`config.mk`:
```
export PLATFORM = asap7
export DESIGN_NAME = bcd_down_counter
export DESIGN_NICKNAME = d
export VERILOG_FILES = /design/src/rtl/bcd_pkg.sv /design/src/rtl/bcd_down_counter_digit.sv /design/src/rtl/bcd_down_counter.sv
export SDC_FILE = /design/constraint.sdc
export NUM_CORES = 1
export LEC_CHECK = 0
export BUFFER_PORTS_ARGS = -buffer_cell BUFx3_ASAP7_75t_R
export CAP_MARGIN = 30
export CORE_MARGIN = 0.5
export CORE_UTILIZATION = 54
export CORNER = WC
export CTS_BUF_LIST = BUFx16f_ASAP7_75t_R
export DETAILED_ROUTE_END_ITERATION = 16
export GPL_TIMING_DRIVEN = 1
export PLACE_DENSITY = 0.84
export RECOVER_POWER = 50
export SYNTH_ARGS = -nofsm -noshare
export SYNTH_HDL_FRONTEND = slang
export SYNTH_SLANG_ARGS = --single-unit
```
`constraint.sdc`:
```
# times in ps, capacitances in fF
create_clock -name clock -period 490 [get_ports clock]
set_input_delay 122.5 -clock clock [delete_from_list [all_inputs] [get_ports clock]]
set_output_delay 122.5 -clock clock [all_outputs]
set_load 10 [all_outputs]
```
`src/rtl/bcd_pkg.sv`:
```
// Shared types, constants and helpers for the BCD down counter.
package bcd_pkg;

    typedef logic [3:0] bcd_digit_t;

    localparam bcd_digit_t BCD_ZERO = 4'd0;
    localparam bcd_digit_t BCD_NINE = 4'd9;

    typedef enum logic [1:0] {
        IDLE,
        RUN,
        PAUSED,
        DONE
    } bcd_dn_state_t;

    // Any nibble above nine is forced to nine so the count never holds an illegal code.
    function automatic bcd_digit_t bcd_clamp(input bcd_digit_t d);
        return (d > BCD_NINE) ? BCD_NINE : d;
    endfunction

endpackage

```
`src/rtl/bcd_down_counter_digit.sv`:
```
// One BCD digit of the down counter: loads a preset or decrements with wrap 0 -> 9.
module bcd_digit_down
    import bcd_pkg::*;
(
    input  logic       clock,
    input  logic       reset,
    input  logic       load,
    input  bcd_digit_t load_digit,
    input  logic       dec_en,
    output bcd_digit_t digit,
    output logic       is_zero
);

    always_ff @(posedge clock or negedge reset) begin
        if (!reset) begin
            digit <= BCD_ZERO;
        end else if (load) begin
            digit <= bcd_clamp(load_digit);
        end else if (dec_en) begin
            digit <= (digit == BCD_ZERO) ? BCD_NINE : digit - 4'd1;
        end
    end

    assign is_zero = (digit == BCD_ZERO);

endmodule

```
`src/rtl/bcd_down_counter.sv`:
```
// Multi-digit BCD countdown counter with load/run/pause/done sequencing.
// Optional feature: define BCD_DOWN_AUTORELOAD_EN to reload from a shadow preset at terminal count.
module bcd_down_counter
    import bcd_pkg::*;
#(
    parameter int DIGITS = 4
) (
    input  logic                  clock,
    input  logic                  reset,
    input  logic                  load,
    input  logic [4*DIGITS-1:0]   load_value,
    input  logic                  start,
    input  logic                  pause,
    input  logic                  tick,
    output logic [4*DIGITS-1:0]   count,
    output logic                  busy,
    output logic                  done
);

    localparam logic [4*DIGITS-1:0] COUNT_ONE = 1;

    bcd_dn_state_t         state;
    bcd_dn_state_t         next_state;
    logic [DIGITS-1:0]     dec_en;
    logic [DIGITS-1:0]     is_zero;
    logic [4*DIGITS-1:0]   clamped;
    logic [4*DIGITS-1:0]   shadow_value;
    logic [4*DIGITS-1:0]   digit_src;
    logic                  digit_load;
    logic                  do_dec;
    logic                  do_reload;
    logic                  done_next;
    logic                  reload_ok;
    logic                  count_is_zero;
    logic                  count_is_one;

    assign count_is_zero = &is_zero;
    assign count_is_one  = (count == COUNT_ONE);

`ifdef BCD_DOWN_AUTORELOAD_EN
    logic [4*DIGITS-1:0] shadow;

    always_ff @(posedge clock or negedge reset) begin
        if (!reset) begin
            shadow <= '0;
        end else if (load) begin
            shadow <= clamped;
        end
    end

    assign shadow_value = shadow;
    assign reload_ok    = (shadow != '0);
`else
    assign shadow_value = '0;
    assign reload_ok    = 1'b0;
`endif

    assign digit_load = load | do_reload;
    assign digit_src  = load ? clamped : shadow_value;

    // Borrow chain: a digit only steps when every digit below it is already zero.
    assign dec_en[0] = do_dec;

    for (genvar g = 0; g < DIGITS; g++) begin : g_digit
        if (g > 0) begin : g_borrow
            assign dec_en[g] = dec_en[g-1] & is_zero[g-1];
        end

        assign clamped[4*g +: 4] = bcd_clamp(load_value[4*g +: 4]);

        bcd_digit_down u_digit (
            .clock      (clock),
            .reset      (reset),
            .load       (digit_load),
            .load_digit (digit_src[4*g +: 4]),
            .dec_en     (dec_en[g]),
            .digit      (count[4*g +: 4]),
            .is_zero    (is_zero[g])
        );
    end

    always_ff @(posedge clock or negedge reset) begin
        if (!reset) begin
            state <= IDLE;
            busy  <= 1'b0;
            done  <= 1'b0;
        end else begin
            state <= next_state;
            busy  <= (next_state == RUN) || (next_state == PAUSED);
            done  <= done_next;
        end
    end

    // Load overrides everything; pause beats start, which beats tick.
    always_comb begin
        next_state = state;
        do_dec     = 1'b0;
        do_reload  = 1'b0;
        done_next  = 1'b0;
        if (load) begin
            next_state = IDLE;
        end else begin
            case (state)
                IDLE: begin
                    if (start && !count_is_zero) begin
                        next_state = RUN;
                    end
                end
                RUN: begin
                    if (pause) begin
                        next_state = PAUSED;
                    end else if (tick && count_is_one) begin
                        if (reload_ok) begin
                            do_reload = 1'b1;
                            done_next = 1'b1;
                        end else begin
                            do_dec     = 1'b1;
                            next_state = DONE;
                        end
                    end else if (tick && !count_is_zero) begin
                        do_dec = 1'b1;
                    end
                end
                PAUSED: begin
                    if (start) begin
                        next_state = RUN;
                    end
                end
                DONE: begin
                    next_state = IDLE;
                    done_next  = 1'b1;
                end
                default: begin
                    next_state = IDLE;
                end
            endcase
        end
    end

endmodule

```
==> results of run 1 <==
==> worst max-delay path, delay by kind of cell, from the launching register on <==
family / cells / cell delay (ps)
AO/OA/AOI/OAI: 2 / 52
buffers and inverters: 2 / 75
flip-flops: 1 / 116
AND/OR/NAND/NOR: 2 / 170
==> where the power goes <==
part / internal, mW / switching, mW / total [mW] / leakage, nW
logic: 0.0189 / 0.0286 / 0.0477 / 202
clock network: 0.0338 / 0.0150 / 0.0488 / 22.3
registers: 0.0335 / 0.00377 / 0.0373 / 46.2
total: 0.0861 / 0.0474 / 0.134 / 271
==> registers in the layout (all words and copies together) (netlist names) <==
register,flops
busy,1
done,1
g_digit.u_digit.digit,16
state,2
==> kinds of logic after synthesis <==
kind of cell	count (synthesis)
other cells	1
compound gates	43
xor+xnor	6
flops	20
simple gates	54
buf+inv	33
==> layout by cell type, fill, tap and decap left out, types with 2 or more instances in the layout <==
master,instances
AND2x2_ASAP7_75t_R,4
AND3x1_ASAP7_75t_R,8
AND4x1_ASAP7_75t_R,4
AND4x2_ASAP7_75t_R,2
AO21x1_ASAP7_75t_R,10
AO22x1_ASAP7_75t_R,4
AO32x1_ASAP7_75t_R,3
AOI21x1_ASAP7_75t_R,8
BUFx16f_ASAP7_75t_R,3
BUFx2_ASAP7_75t_R,16
BUFx3_ASAP7_75t_R,30
DFFASRHQNx1_ASAP7_75t_R,20
INVx1_ASAP7_75t_R,26
INVx3_ASAP7_75t_R,2
NAND2x1_ASAP7_75t_R,9
NOR2x1_ASAP7_75t_R,3
NOR3x1_ASAP7_75t_R,3
OA21x2_ASAP7_75t_R,12
OAI21x1_ASAP7_75t_R,2
OR2x2_ASAP7_75t_R,4
OR3x1_ASAP7_75t_R,10
OR4x2_ASAP7_75t_R,2
OR5x2_ASAP7_75t_R,2
TIEHIx1_ASAP7_75t_R,20
XNOR2x2_ASAP7_75t_R,3
XOR2x2_ASAP7_75t_R,2
==> cell type report <==
class                      count  area [sq um]  share of cell area, %
tie                           20         0.875                   3.24
clock inverter                 1        0.0729                  0.270
clock buffer                   3         0.962                   3.56
tap                           44          1.28                   4.75
timing repair buffer          46          3.79                   14.0
multi-input combinational    103          11.2                   41.6
sequential                    20          7.58                   28.1
inverter                      27          1.21                   4.48
==> metal layers <==
layer	vias to the layer above	track usage [%]	wire [microns]
M2	874	23.0	146
M3	126	21.0	200
M4	23	2.40	39
M1	647	-	-
M6	0	0	0
M5	0	2.82	12
M7	-	0	0
==> per-stage QoR <==
step                      power [mW]  utilization [%]  hold WS [ps]
after floorplan               0.0732                -          94.3
after global placement        0.0850             72.0           117
after detailed placement      0.0857             72.0           117
after CTS                      0.134             74.9          81.5
after global routing           0.137             74.5          98.1
final                          0.134             74.5          94.1
==> worst min-delay path by stage <==
stage | startpoint | end | slack [ps] | cells after the start
final | reset | g_digit[2].u_digit.digit[0] | 94 | 1
after global routing | reset | g_digit[2].u_digit.digit[0] | 98 | 1
after CTS | reset | g_digit[2].u_digit.digit[0] | 81 | 1
after detailed placement | g_digit[1].u_digit.digit[2] | g_digit[1].u_digit.digit[2] | 117 | 2
after global placement | g_digit[2].u_digit.digit[2] | g_digit[2].u_digit.digit[2] | 117 | 2
after floorplan | reset | busy | 94 | 0
==> summary.md, run 1 <==
| Metric | Value |
|---|---|
| # port buffers | `39` |
| Post-route non-filler standard cell count | `264` |
| Worst r2r dst | `g_digit[0].u_digit.digit[2]` |
| Max cap viols | `0` |
| Biggest area contributors in the synthesized netlist | `DFFASRHQNx1_ASAP7_75t_R (37%), OA21x2_ASAP7_75t_R (5.9%), INVx1_ASAP7_75t_R (5.5%)` |
| Post-detailed-route count of antenna-violating nets | `0` |
| First-pass GRT wire length | `665 microns` |
| RD Place Congestion | `0.489` |
| Final Cell Area | `27.0 sq um` |
| Startpoint types | `flop` |
| Nets | `243` |
| Yosys reg bits | `20` |
| Compound-Gate Fraction of Synth Area | `23.3%` |
| Combinational family with the most area after synthesis | `simple AND/OR/NAND/NOR gates` |
| TritonCTS buffer count | `3` |
| Maximum buffer depth of the clock tree | `2` |
| Clock root buffer | `BUFx16f_ASAP7_75t_R` |
| Max-slew violation count | `0` |
| Sum of net half-perimeters after detailed placement | `310 microns` |
| Worst setup path category | `flop to flop` |
| Via count of the first global-routing pass | `1583` |
| Ratio of cells with drive above 1 in the final layout | `39.5%` |
| Element type at the critical path end | `flop` |
| Share of synthesized cell area in and, or, nand and nor gates | `26.4%` |
| Total negative setup slack | `0 ps` |
| Maximum vdd drop | `2.09 mV` |
| Beginning of the critical path | `state[1]` |
| Largest stage delay on the critical path | `116 ps` |
| Die Y | `7.18 microns` |
| Setup repair after global routing missed its margin | `false` |
| Worst Hold Class | `primary input to asynchronous set/reset pin` |
| Count of hold-fix buffers inserted at cts | `0` |
| End of the critical path | `g_digit[0].u_digit.digit[2]` |
| Run status | `finished clean` |
| Routed via count divided by cell count | `6.33` |
| Setup slack on the worst flop-to-flop path | `45 ps` |
| Cell count of the worst reg-to-reg path | `6` |
| Filler cell count | `207` |
| Crit-path cells | `INVx3 > OR4x1 > BUFx2 > OR5x2 > OAI21x1 > AO22x1` |
| Total number of H-tree levels | `1` |
| CTS sink cnt | `20` |
| I/O pin cnt | `40` |
| Most common cell in the synthesized netlist | `INVx1_ASAP7_75t_R` |
| Register clock-pin slew on the reported worst setup and hold paths | `15 ps` |
| Share of synthesized flip-flops with an asynchronous set or reset | `100%` |
| Post-Syn Instances | `157` |
| Die ar. | `51.6 sq um` |
| Top fanout value on the critical path | `6` |
| Cell area after synthesis | `20.6 sq um` |
| Worst Tran Pin Value | `138 ps` |
| Arrival @ worst endpoint | `464 ps` |
| Worst slack after detailed placement | `32.1 ps` |
| Total Routing Usage GR | `10.1%` |
| Instance area after placement | `26.1 sq um` |
| Post-synthesis adder-cell area fraction | `0%` |
| Top flip-flop cell by instance count after synthesis | `DFFASRHQNx1_ASAP7_75t_R` |
| Setup skew after layout | `2.45 ps` |
| Setup ws final | `45.2 ps` |
| Ys Warns | `1` |
| Post-synth top area share | `36.7%` |
| Post-route clock period utilization | `90.8%` |
| P per Cell Area | `4950 mW/mm^2` |
| Postcts setup bufs | `0` |
| Worst-skew pair later-pin latency | `50 ps` |
| Final hold violation count | `0` |
| Detailed-route via count | `1670` |
| Largest area contributor in the synthesized netlist | `DFFASRHQNx1_ASAP7_75t_R` |
| Ant diodes | `0` |
| Row count | `22` |
| Slowest cell on the critical path | `DFFASRHQNx1_ASAP7_75t_R` |
| Synthesized area per cell | `0.131 sq um` |
| Slew headroom | `56.8%` |
| # resized after CTS | `0` |
| Leak | `271 nW` |
| Gr ovfl total | `0` |
| Wire length reported by the detailed router | `398 microns` |
| Area of the core | `36.2 sq um` |
| TritonCTS clock tree | `built` |
| Initial core utilization | `57.0%` |
| Number of DRC markers after the initial detailed-route iteration | `16` |
| Data required time of the critical path | `509 ps` |
| Per-cell routed wire length | `1.51 microns` |
| Initial DRT Pass Iterations | `2` |
| Crit Reg-Reg Startpoint | `state[1]` |
| Setup Viol. Count Final | `0` |
| Width of the die | `7.18 microns` |
| Highest achievable clock rate | `2250 MHz` |
| Leading cell types by count after synthesis | `INVx1_ASAP7_75t_R (26), DFFASRHQNx1_ASAP7_75t_R (20), OA21x2_ASAP7_75t_R (12)` |
| Largest net degree at the start of global routing | `23` |
| Placed instance count | `260` |
| Seq/Total Area, Yosys | `36.7%` |
| Post-synthesis to final-layout area growth | `30.9%` |
| Number of distinct library cell variants in the gate-level netlist after synthesis | `35` |
| Minimum clock period after layout | `445 ps` |
| Drt drc | `0` |
| Parity-gate share of the synthesized area counting xor and xnor cells | `4.73%` |
Power figures use the tool's default switching activity.
==> run 2, diff against run 1 <==
--- a/config.mk
+++ b/config.mk
@@ -8,12 +8,12 @@
 export BUFFER_PORTS_ARGS = -buffer_cell BUFx3_ASAP7_75t_R
 export CAP_MARGIN = 30
 export CORE_MARGIN = 0.5
-export CORE_UTILIZATION = 54
+export CORE_UTILIZATION = 58
 export CORNER = WC
 export CTS_BUF_LIST = BUFx16f_ASAP7_75t_R
 export DETAILED_ROUTE_END_ITERATION = 16
 export GPL_TIMING_DRIVEN = 1
-export PLACE_DENSITY = 0.84
+export PLACE_DENSITY = 0.89
 export RECOVER_POWER = 50
 export SYNTH_ARGS = -nofsm -noshare
 export SYNTH_HDL_FRONTEND = slang
==> constraint.sdc (replaced) <==
# times in ps, capacitances in fF
create_clock -name clock -period 530 [get_ports clock]
set_input_delay 132.5 -clock clock [delete_from_list [all_inputs] [get_ports clock]]
set_output_delay 132.5 -clock clock [all_outputs]
set_load 10 [all_outputs]
==> summary.md, run 2 (synthesis gave the netlist of run 1 again) <==
| Metric | Value |
|---|---|
| Row count | `21` |
| Max-slew violation count | `0` |
| Die ar. | `48.5 sq um` |
| Routed via count divided by cell count | `6.61` |
| Number of DRC markers after the initial detailed-route iteration | `50` |
| Detailed-route via count | `1699` |
| Per-cell routed wire length | `1.63 microns` |
| NetSw | `43.1 uW` |
| Total Routing Usage GR | `11.2%` |
| Setup skew after layout | `2.22 ps` |
| Total number of H-tree levels | `1` |
| Run status | `finished clean` |
| Internal power component | `78.7 uW` |
| I/O pin cnt | `40` |
| Sum of net half-perimeters after detailed placement | `311 microns` |
| # resized after CTS | `0` |
| Gr ovfl total | `0` |
| TritonCTS clock tree | `built` |
| Top library cells by usage in the layout, fill and taps aside | `BUFx3_ASAP7_75t_R (30), INVx1_ASAP7_75t_R (26), DFFASRHQNx1_ASAP7_75t_R (20), TIEHIx1_ASAP7_75t_R (20), OA21x2_ASAP7_75t_R (12)` |
| Initial core utilization | `61.9%` |
| Setup ws final | `41.0 ps` |
| Slew headroom | `57.3%` |
| TritonCTS buffer count | `3` |
| Worst slack after detailed placement | `75.1 ps` |
| Data required time of the critical path | `550 ps` |
| # port buffers | `39` |
| Largest registers | `g_digit.u_digit.digit: 16 flops, state: 2 flops` |
| Share of power burned in the clock network | `36.4%` |
| Post-synthesis to final-layout area growth | `27.9%` |
| Fraction of power consumed by combinational cells | `34.6%` |
| Net switching share of the total power | `35.3%` |
| Ant diodes | `0` |
| Top fanout value on the critical path | `9` |
| First-pass GRT wire length | `709 microns` |
| Minimum clock period after layout | `489 ps` |
| Highest achievable clock rate | `2040 MHz` |
| Wire length reported by the detailed router | `418 microns` |
| Die Y | `6.97 microns` |
| Setup repair after global routing missed its margin | `false` |
| Hold WS | `104 ps` |
| Drt drc | `0` |
| Flip-flop count of the largest register, all copies and words added | `16` |
| Setup Viol. Count Final | `0` |
| RD Place Congestion | `0.514` |
| Final hold violation count | `0` |
| Width of the die | `6.97 microns` |
| Total negative setup slack | `0 ps` |
| Max cap viols | `0` |
| Startpoint types | `flop` |
| Count of hold-fix buffers inserted at cts | `0` |
| Maximum vdd drop | `4.13 mV` |
| Post-detailed-route count of antenna-violating nets | `0` |
| Fraction of power consumed by sequential logic | `28.9%` |
| Filler cell count | `167` |
| CTS sink cnt | `20` |
| Initial DRT Pass Iterations | `2` |
| Ratio of cells with drive above 1 in the final layout | `37.7%` |
| Register clock-pin slew on the reported worst setup and hold paths | `15 ps` |
| Area of the core | `33.4 sq um` |
| Element type at the critical path end | `flop` |
| Worst Tran Pin Value | `137 ps` |
| Arrival @ worst endpoint | `509 ps` |
| Most common library cell in the layout ignoring fill and taps | `BUFx3_ASAP7_75t_R` |
| Maximum buffer depth of the clock tree | `2` |
| Worst Hold Class | `primary input to asynchronous set/reset pin` |
| P per Cell Area | `4620 mW/mm^2` |
| Leak | `264 nW` |
| Via count of the first global-routing pass | `1661` |
| Clock root buffer | `BUFx16f_ASAP7_75t_R` |
| Post-route clock period utilization | `92.3%` |
| Worst setup path category | `flop to flop` |
| Nets | `238` |
| Postcts setup bufs | `0` |
| Worst-skew pair later-pin latency | `50 ps` |
| Register with the most flip-flops | `g_digit.u_digit.digit` |
| Largest net degree at the start of global routing | `23` |
[run 2: cell count changes in the layout (fill, tap and decap cells not counted)]
cell                change
INVx2_ASAP7_75t_R       +1
INVx3_ASAP7_75t_R       -1
BUFx2_ASAP7_75t_R       -5
AND5x1_ASAP7_75t_R      +1
AND5x2_ASAP7_75t_R      -1
[run 2: per-layer routing]
metal  up-vias  wire [microns]  global-route usage [%]
M1         638               -                       -
M5           0              15                    3.60
M3         126             216                    23.9
M2         911             143                    24.6
M7           -               0                       0
M4          24              42                    2.41
M6           0               0                       0
[run 2: area by class of cell]
| class | instances | area (sq um) | share of cell area (%) |
|---|---|---|---|
| clock buffer | 3 | 0.962 | 3.64 |
| clock inverter | 1 | 0.0583 | 0.221 |
| inverter | 27 | 1.21 | 4.58 |
| multi-input combinational | 103 | 11.1 | 41.9 |
| sequential | 20 | 7.58 | 28.7 |
| tap | 42 | 1.22 | 4.64 |
| tie | 20 | 0.875 | 3.31 |
| timing repair buffer | 41 | 3.43 | 13.0 |
[run 2: power groups by stage]
stage	Combinational [mW]	Clock, mW	Sequential, mW
6_report	0.0422	0.0445	0.0353
2_1_floorplan	0.0327	0	0.0350
3_5_place_dp	0.0425	0	0.0357
4_1_cts	0.0428	0.0448	0.0353
5_1_grt	0.0436	0.0457	0.0356
3_3_place_gp	0.0420	0	0.0355
[run 2: per-stage QoR]
| step | utilization [%] | area [sq um] | total power [mW] | std cells |
|---|---|---|---|---|
| final | 79.1 | 26.4 | 0.122 | 257 |
| after global routing | 79.1 | 26.4 | 0.125 | 257 |
| after CTS | 80.0 | 26.7 | 0.123 | 257 |
| after detailed placement | 77.0 | 25.7 | 0.0782 | 253 |
| after global placement | 77.0 | 25.7 | 0.0775 | 253 |
| after floorplan | - | 21.5 | 0.0677 | 176 |
[run 2: worst paths after layout]
path                       cells past startpoint                   startpoint                           to  slack, ps
hold / removal                                 1                        reset  g_digit[1].u_digit.digit[0]        104
setup / recovery                               5  g_digit[1].u_digit.digit[0]  g_digit[1].u_digit.digit[0]         41
setup reg to reg                               5  g_digit[1].u_digit.digit[0]  g_digit[1].u_digit.digit[0]         41
min in group clock                             2                load_value[1]  g_digit[0].u_digit.digit[1]        115
max in group asynchronous                      1                        reset                     state[0]        396
hold reg to reg                                2  g_digit[1].u_digit.digit[2]  g_digit[1].u_digit.digit[2]        122
[run 2: worst max-delay path, stage by stage (launching register included)]
cell,delay [ps]
DFFASRHQNx1_ASAP7_75t_R,116
AND4x1_ASAP7_75t_R,68
AND5x1_ASAP7_75t_R,108
NOR3x1_ASAP7_75t_R,77
XNOR2x2_ASAP7_75t_R,58
OA21x2_ASAP7_75t_R,30
==> run 3, diff against run 2 <==
--- a/config.mk
+++ b/config.mk
@@ -8,12 +8,12 @@
 export BUFFER_PORTS_ARGS = -buffer_cell BUFx3_ASAP7_75t_R
 export CAP_MARGIN = 30
 export CORE_MARGIN = 0.5
-export CORE_UTILIZATION = 58
+export CORE_UTILIZATION = 49
 export CORNER = WC
 export CTS_BUF_LIST = BUFx16f_ASAP7_75t_R
 export DETAILED_ROUTE_END_ITERATION = 16
 export GPL_TIMING_DRIVEN = 1
-export PLACE_DENSITY = 0.89
+export PLACE_DENSITY = 0.81
 export RECOVER_POWER = 50
 export SYNTH_ARGS = -nofsm -noshare
 export SYNTH_HDL_FRONTEND = slang
==> constraint.sdc (replaced) <==
# times in ps, capacitances in fF
create_clock -name clock -period 432 [get_ports clock]
set_input_delay 108 -clock clock [delete_from_list [all_inputs] [get_ports clock]]
set_output_delay 108 -clock clock [all_outputs]
set_load 10 [all_outputs]
==> summary.md, run 3 (synthesis gave the netlist of run 1 again) <==
| Metric | Value |
|---|---|
| Run status | `finished clean` |
| Arrival @ worst endpoint | `437 ps` |
| Setup repair after global routing missed its margin | `false` |
| Post-route clock period utilization | `97.4%` |
| Fraction of power consumed by sequential logic | `27.4%` |
| Drt drc | `0` |
| Leak | `288 nW` |
| Total number of H-tree levels | `1` |
| Share of power burned in the clock network | `34.7%` |
| Postcts setup bufs | `0` |
| Ratio of cells with drive above 1 in the final layout | `42.4%` |
| Routed length on M3 | `240 microns` |
| RD Place Congestion | `0.541` |
| Setup skew after layout | `1.92 ps` |
| Register clock-pin slew on the reported worst setup and hold paths | `14 ps` |
| Top fanout value on the critical path | `6` |
| Cell count of the worst reg-to-reg path | `6` |
| Largest registers | `g_digit.u_digit.digit: 16 flops, state: 2 flops` |
| Post-detailed-route count of antenna-violating nets | `0` |
| Post-synthesis to final-layout area growth | `35.1%` |
| Crit Reg-Reg Startpoint | `g_digit[1].u_digit.digit[1]` |
| Setup Viol. Count Final | `0` |
| # port buffers | `39` |
| Worst Hold Class | `primary input to asynchronous set/reset pin` |
| Initial core utilization | `51.7%` |
| Flip-flop count of the largest register, all copies and words added | `16` |
| Register with the most flip-flops | `g_digit.u_digit.digit` |
| Per-cell routed wire length | `1.57 microns` |
| Worst-skew pair later-pin latency | `50 ps` |
| Worst slack after detailed placement | `5.95 ps` |
| Beginning of the critical path | `g_digit[1].u_digit.digit[1]` |
| TritonCTS buffer count | `3` |
| Clock root buffer | `BUFx16f_ASAP7_75t_R` |
| Worst setup path category | `flop to flop` |
| NetSw | `52.5 uW` |
| Highest achievable clock rate | `2380 MHz` |
| Area of the core | `39.9 sq um` |
| Minimum clock period after layout | `421 ps` |
| Via count of the first global-routing pass | `1756` |
| Total Routing Usage GR | `9.98%` |
| Width of the die | `7.49 microns` |
| Worst r2r dst | `g_digit[0].u_digit.digit[3]` |
| Setup ws final | `11.3 ps` |
| Row count | `23` |
| Overall power of the completed layout | `151 uW` |
| Startpoint types | `flop` |
| Die ar. | `56.1 sq um` |
| First-pass GRT wire length | `718 microns` |
| Ant diodes | `0` |
| Filler cell count | `206` |
| Sum of net half-perimeters after detailed placement | `348 microns` |
| Largest net degree at the start of global routing | `21` |
| Wire length reported by the detailed router | `433 microns` |
| # resized after CTS | `0` |
| Max cap viols | `0` |
| Gr ovfl total | `0` |
| Fraction of power consumed by combinational cells | `37.9%` |
| Maximum buffer depth of the clock tree | `2` |
| M4 WL | `38 microns` |
| Initial DRT Pass Iterations | `2` |
| Routed via count divided by cell count | `6.32` |
| I/O pin cnt | `40` |
| Setup slack on the worst flop-to-flop path | `11 ps` |
| Internal power component | `98.4 uW` |
| Data required time of the critical path | `448 ps` |
| Number of DRC markers after the initial detailed-route iteration | `11` |
| Max-slew violation count | `0` |
| Top library cells by usage in the layout, fill and taps aside | `BUFx3_ASAP7_75t_R (32), INVx1_ASAP7_75t_R (26), BUFx2_ASAP7_75t_R (23)` |
| Maximum vdd drop | `2.49 mV` |
| Die Y | `7.49 microns` |
| Final hold violation count | `0` |
| Element type at the critical path end | `flop` |
| Worst Tran Pin Value | `136 ps` |
| TritonCTS clock tree | `built` |
| Wl on M2 | `137 microns` |
| P per Cell Area | `5420 mW/mm^2` |
| Most common library cell in the layout ignoring fill and taps | `BUFx3_ASAP7_75t_R` |
| Count of hold-fix buffers inserted at cts | `0` |
| Nets | `253` |
| CTS sink cnt | `20` |
| Detailed-route via count | `1738` |
| Net switching share of the total power | `34.7%` |
| Slew headroom | `57.7%` |
| Total negative setup slack | `0 ps` |
==> run 3: per-layer routing <==
| metal | vias to the layer above | GRT usage (%) | share of wire, % |
|---|---|---|---|
| M7 | - | 0 | 0 |
| M6 | 0 | 0 | 0 |
| M5 | 0 | 3.19 | 3.7 |
| M4 | 26 | 2.95 | 8.8 |
| M3 | 104 | 23.4 | 55 |
| M2 | 941 | 18.5 | 32 |
| M1 | 667 | - | - |
==> run 3: power by group through the flow <==
stage | clock network, mW | logic (mW) | registers, mW
2_1_floorplan | 0 | 0.0401 | 0.0430
3_3_place_gp | 0 | 0.0566 | 0.0416
3_5_place_dp | 0 | 0.0573 | 0.0418
4_1_cts | 0.0528 | 0.0576 | 0.0413
5_1_grt | 0.0544 | 0.0590 | 0.0416
6_report | 0.0525 | 0.0573 | 0.0414
==> run 3: worst max-delay path, cell delays in order, from the launching register on <==
cell                     delay [ps]
DFFASRHQNx1_ASAP7_75t_R         101
AND4x1_ASAP7_75t_R               62
AND5x2_ASAP7_75t_R               71
BUFx2_ASAP7_75t_R                48
OR4x2_ASAP7_75t_R                34
XNOR2x2_ASAP7_75t_R              52
AOI21x1_ASAP7_75t_R              18
==> run 3: cell type report <==
class / instances / area, sq um / area share [%]
Multi-Input combinational cell: 103 / 11.3 / 40.5
Sequential cell: 20 / 7.58 / 27.2
Timing Repair Buffer: 56 / 4.62 / 16.6
Tap cell: 46 / 1.34 / 4.81
Inverter: 27 / 1.21 / 4.34
Clock buffer: 3 / 0.962 / 3.45
Tie cell: 20 / 0.875 / 3.14
==> run 3: worst max-delay path by stage <==
| stage | end | slack (ps) | cells after the start |
|---|---|---|---|
| global route | g_digit[0].u_digit.digit[3] | 5 | 6 |
| CTS | g_digit[0].u_digit.digit[2] | 16 | 6 |
| finish | g_digit[0].u_digit.digit[3] | 11 | 6 |
| global placement | g_digit[0].u_digit.digit[2] | 11 | 7 |
| detailed placement | g_digit[0].u_digit.digit[2] | 6 | 7 |
| floorplan | g_digit[2].u_digit.digit[2] | 0.1 | 7 |
==> run 3: through the flow <==
stage,cell area (sq um),hold slack [ps],cells,util (%)
CTS,28.0,66.9,275,70.1
global placement,27.0,118,272,67.7
detailed placement,27.0,117,272,67.7
global route,27.9,82.0,275,69.9
floorplan,21.5,79.8,176,-
finish,27.9,79.6,275,69.9
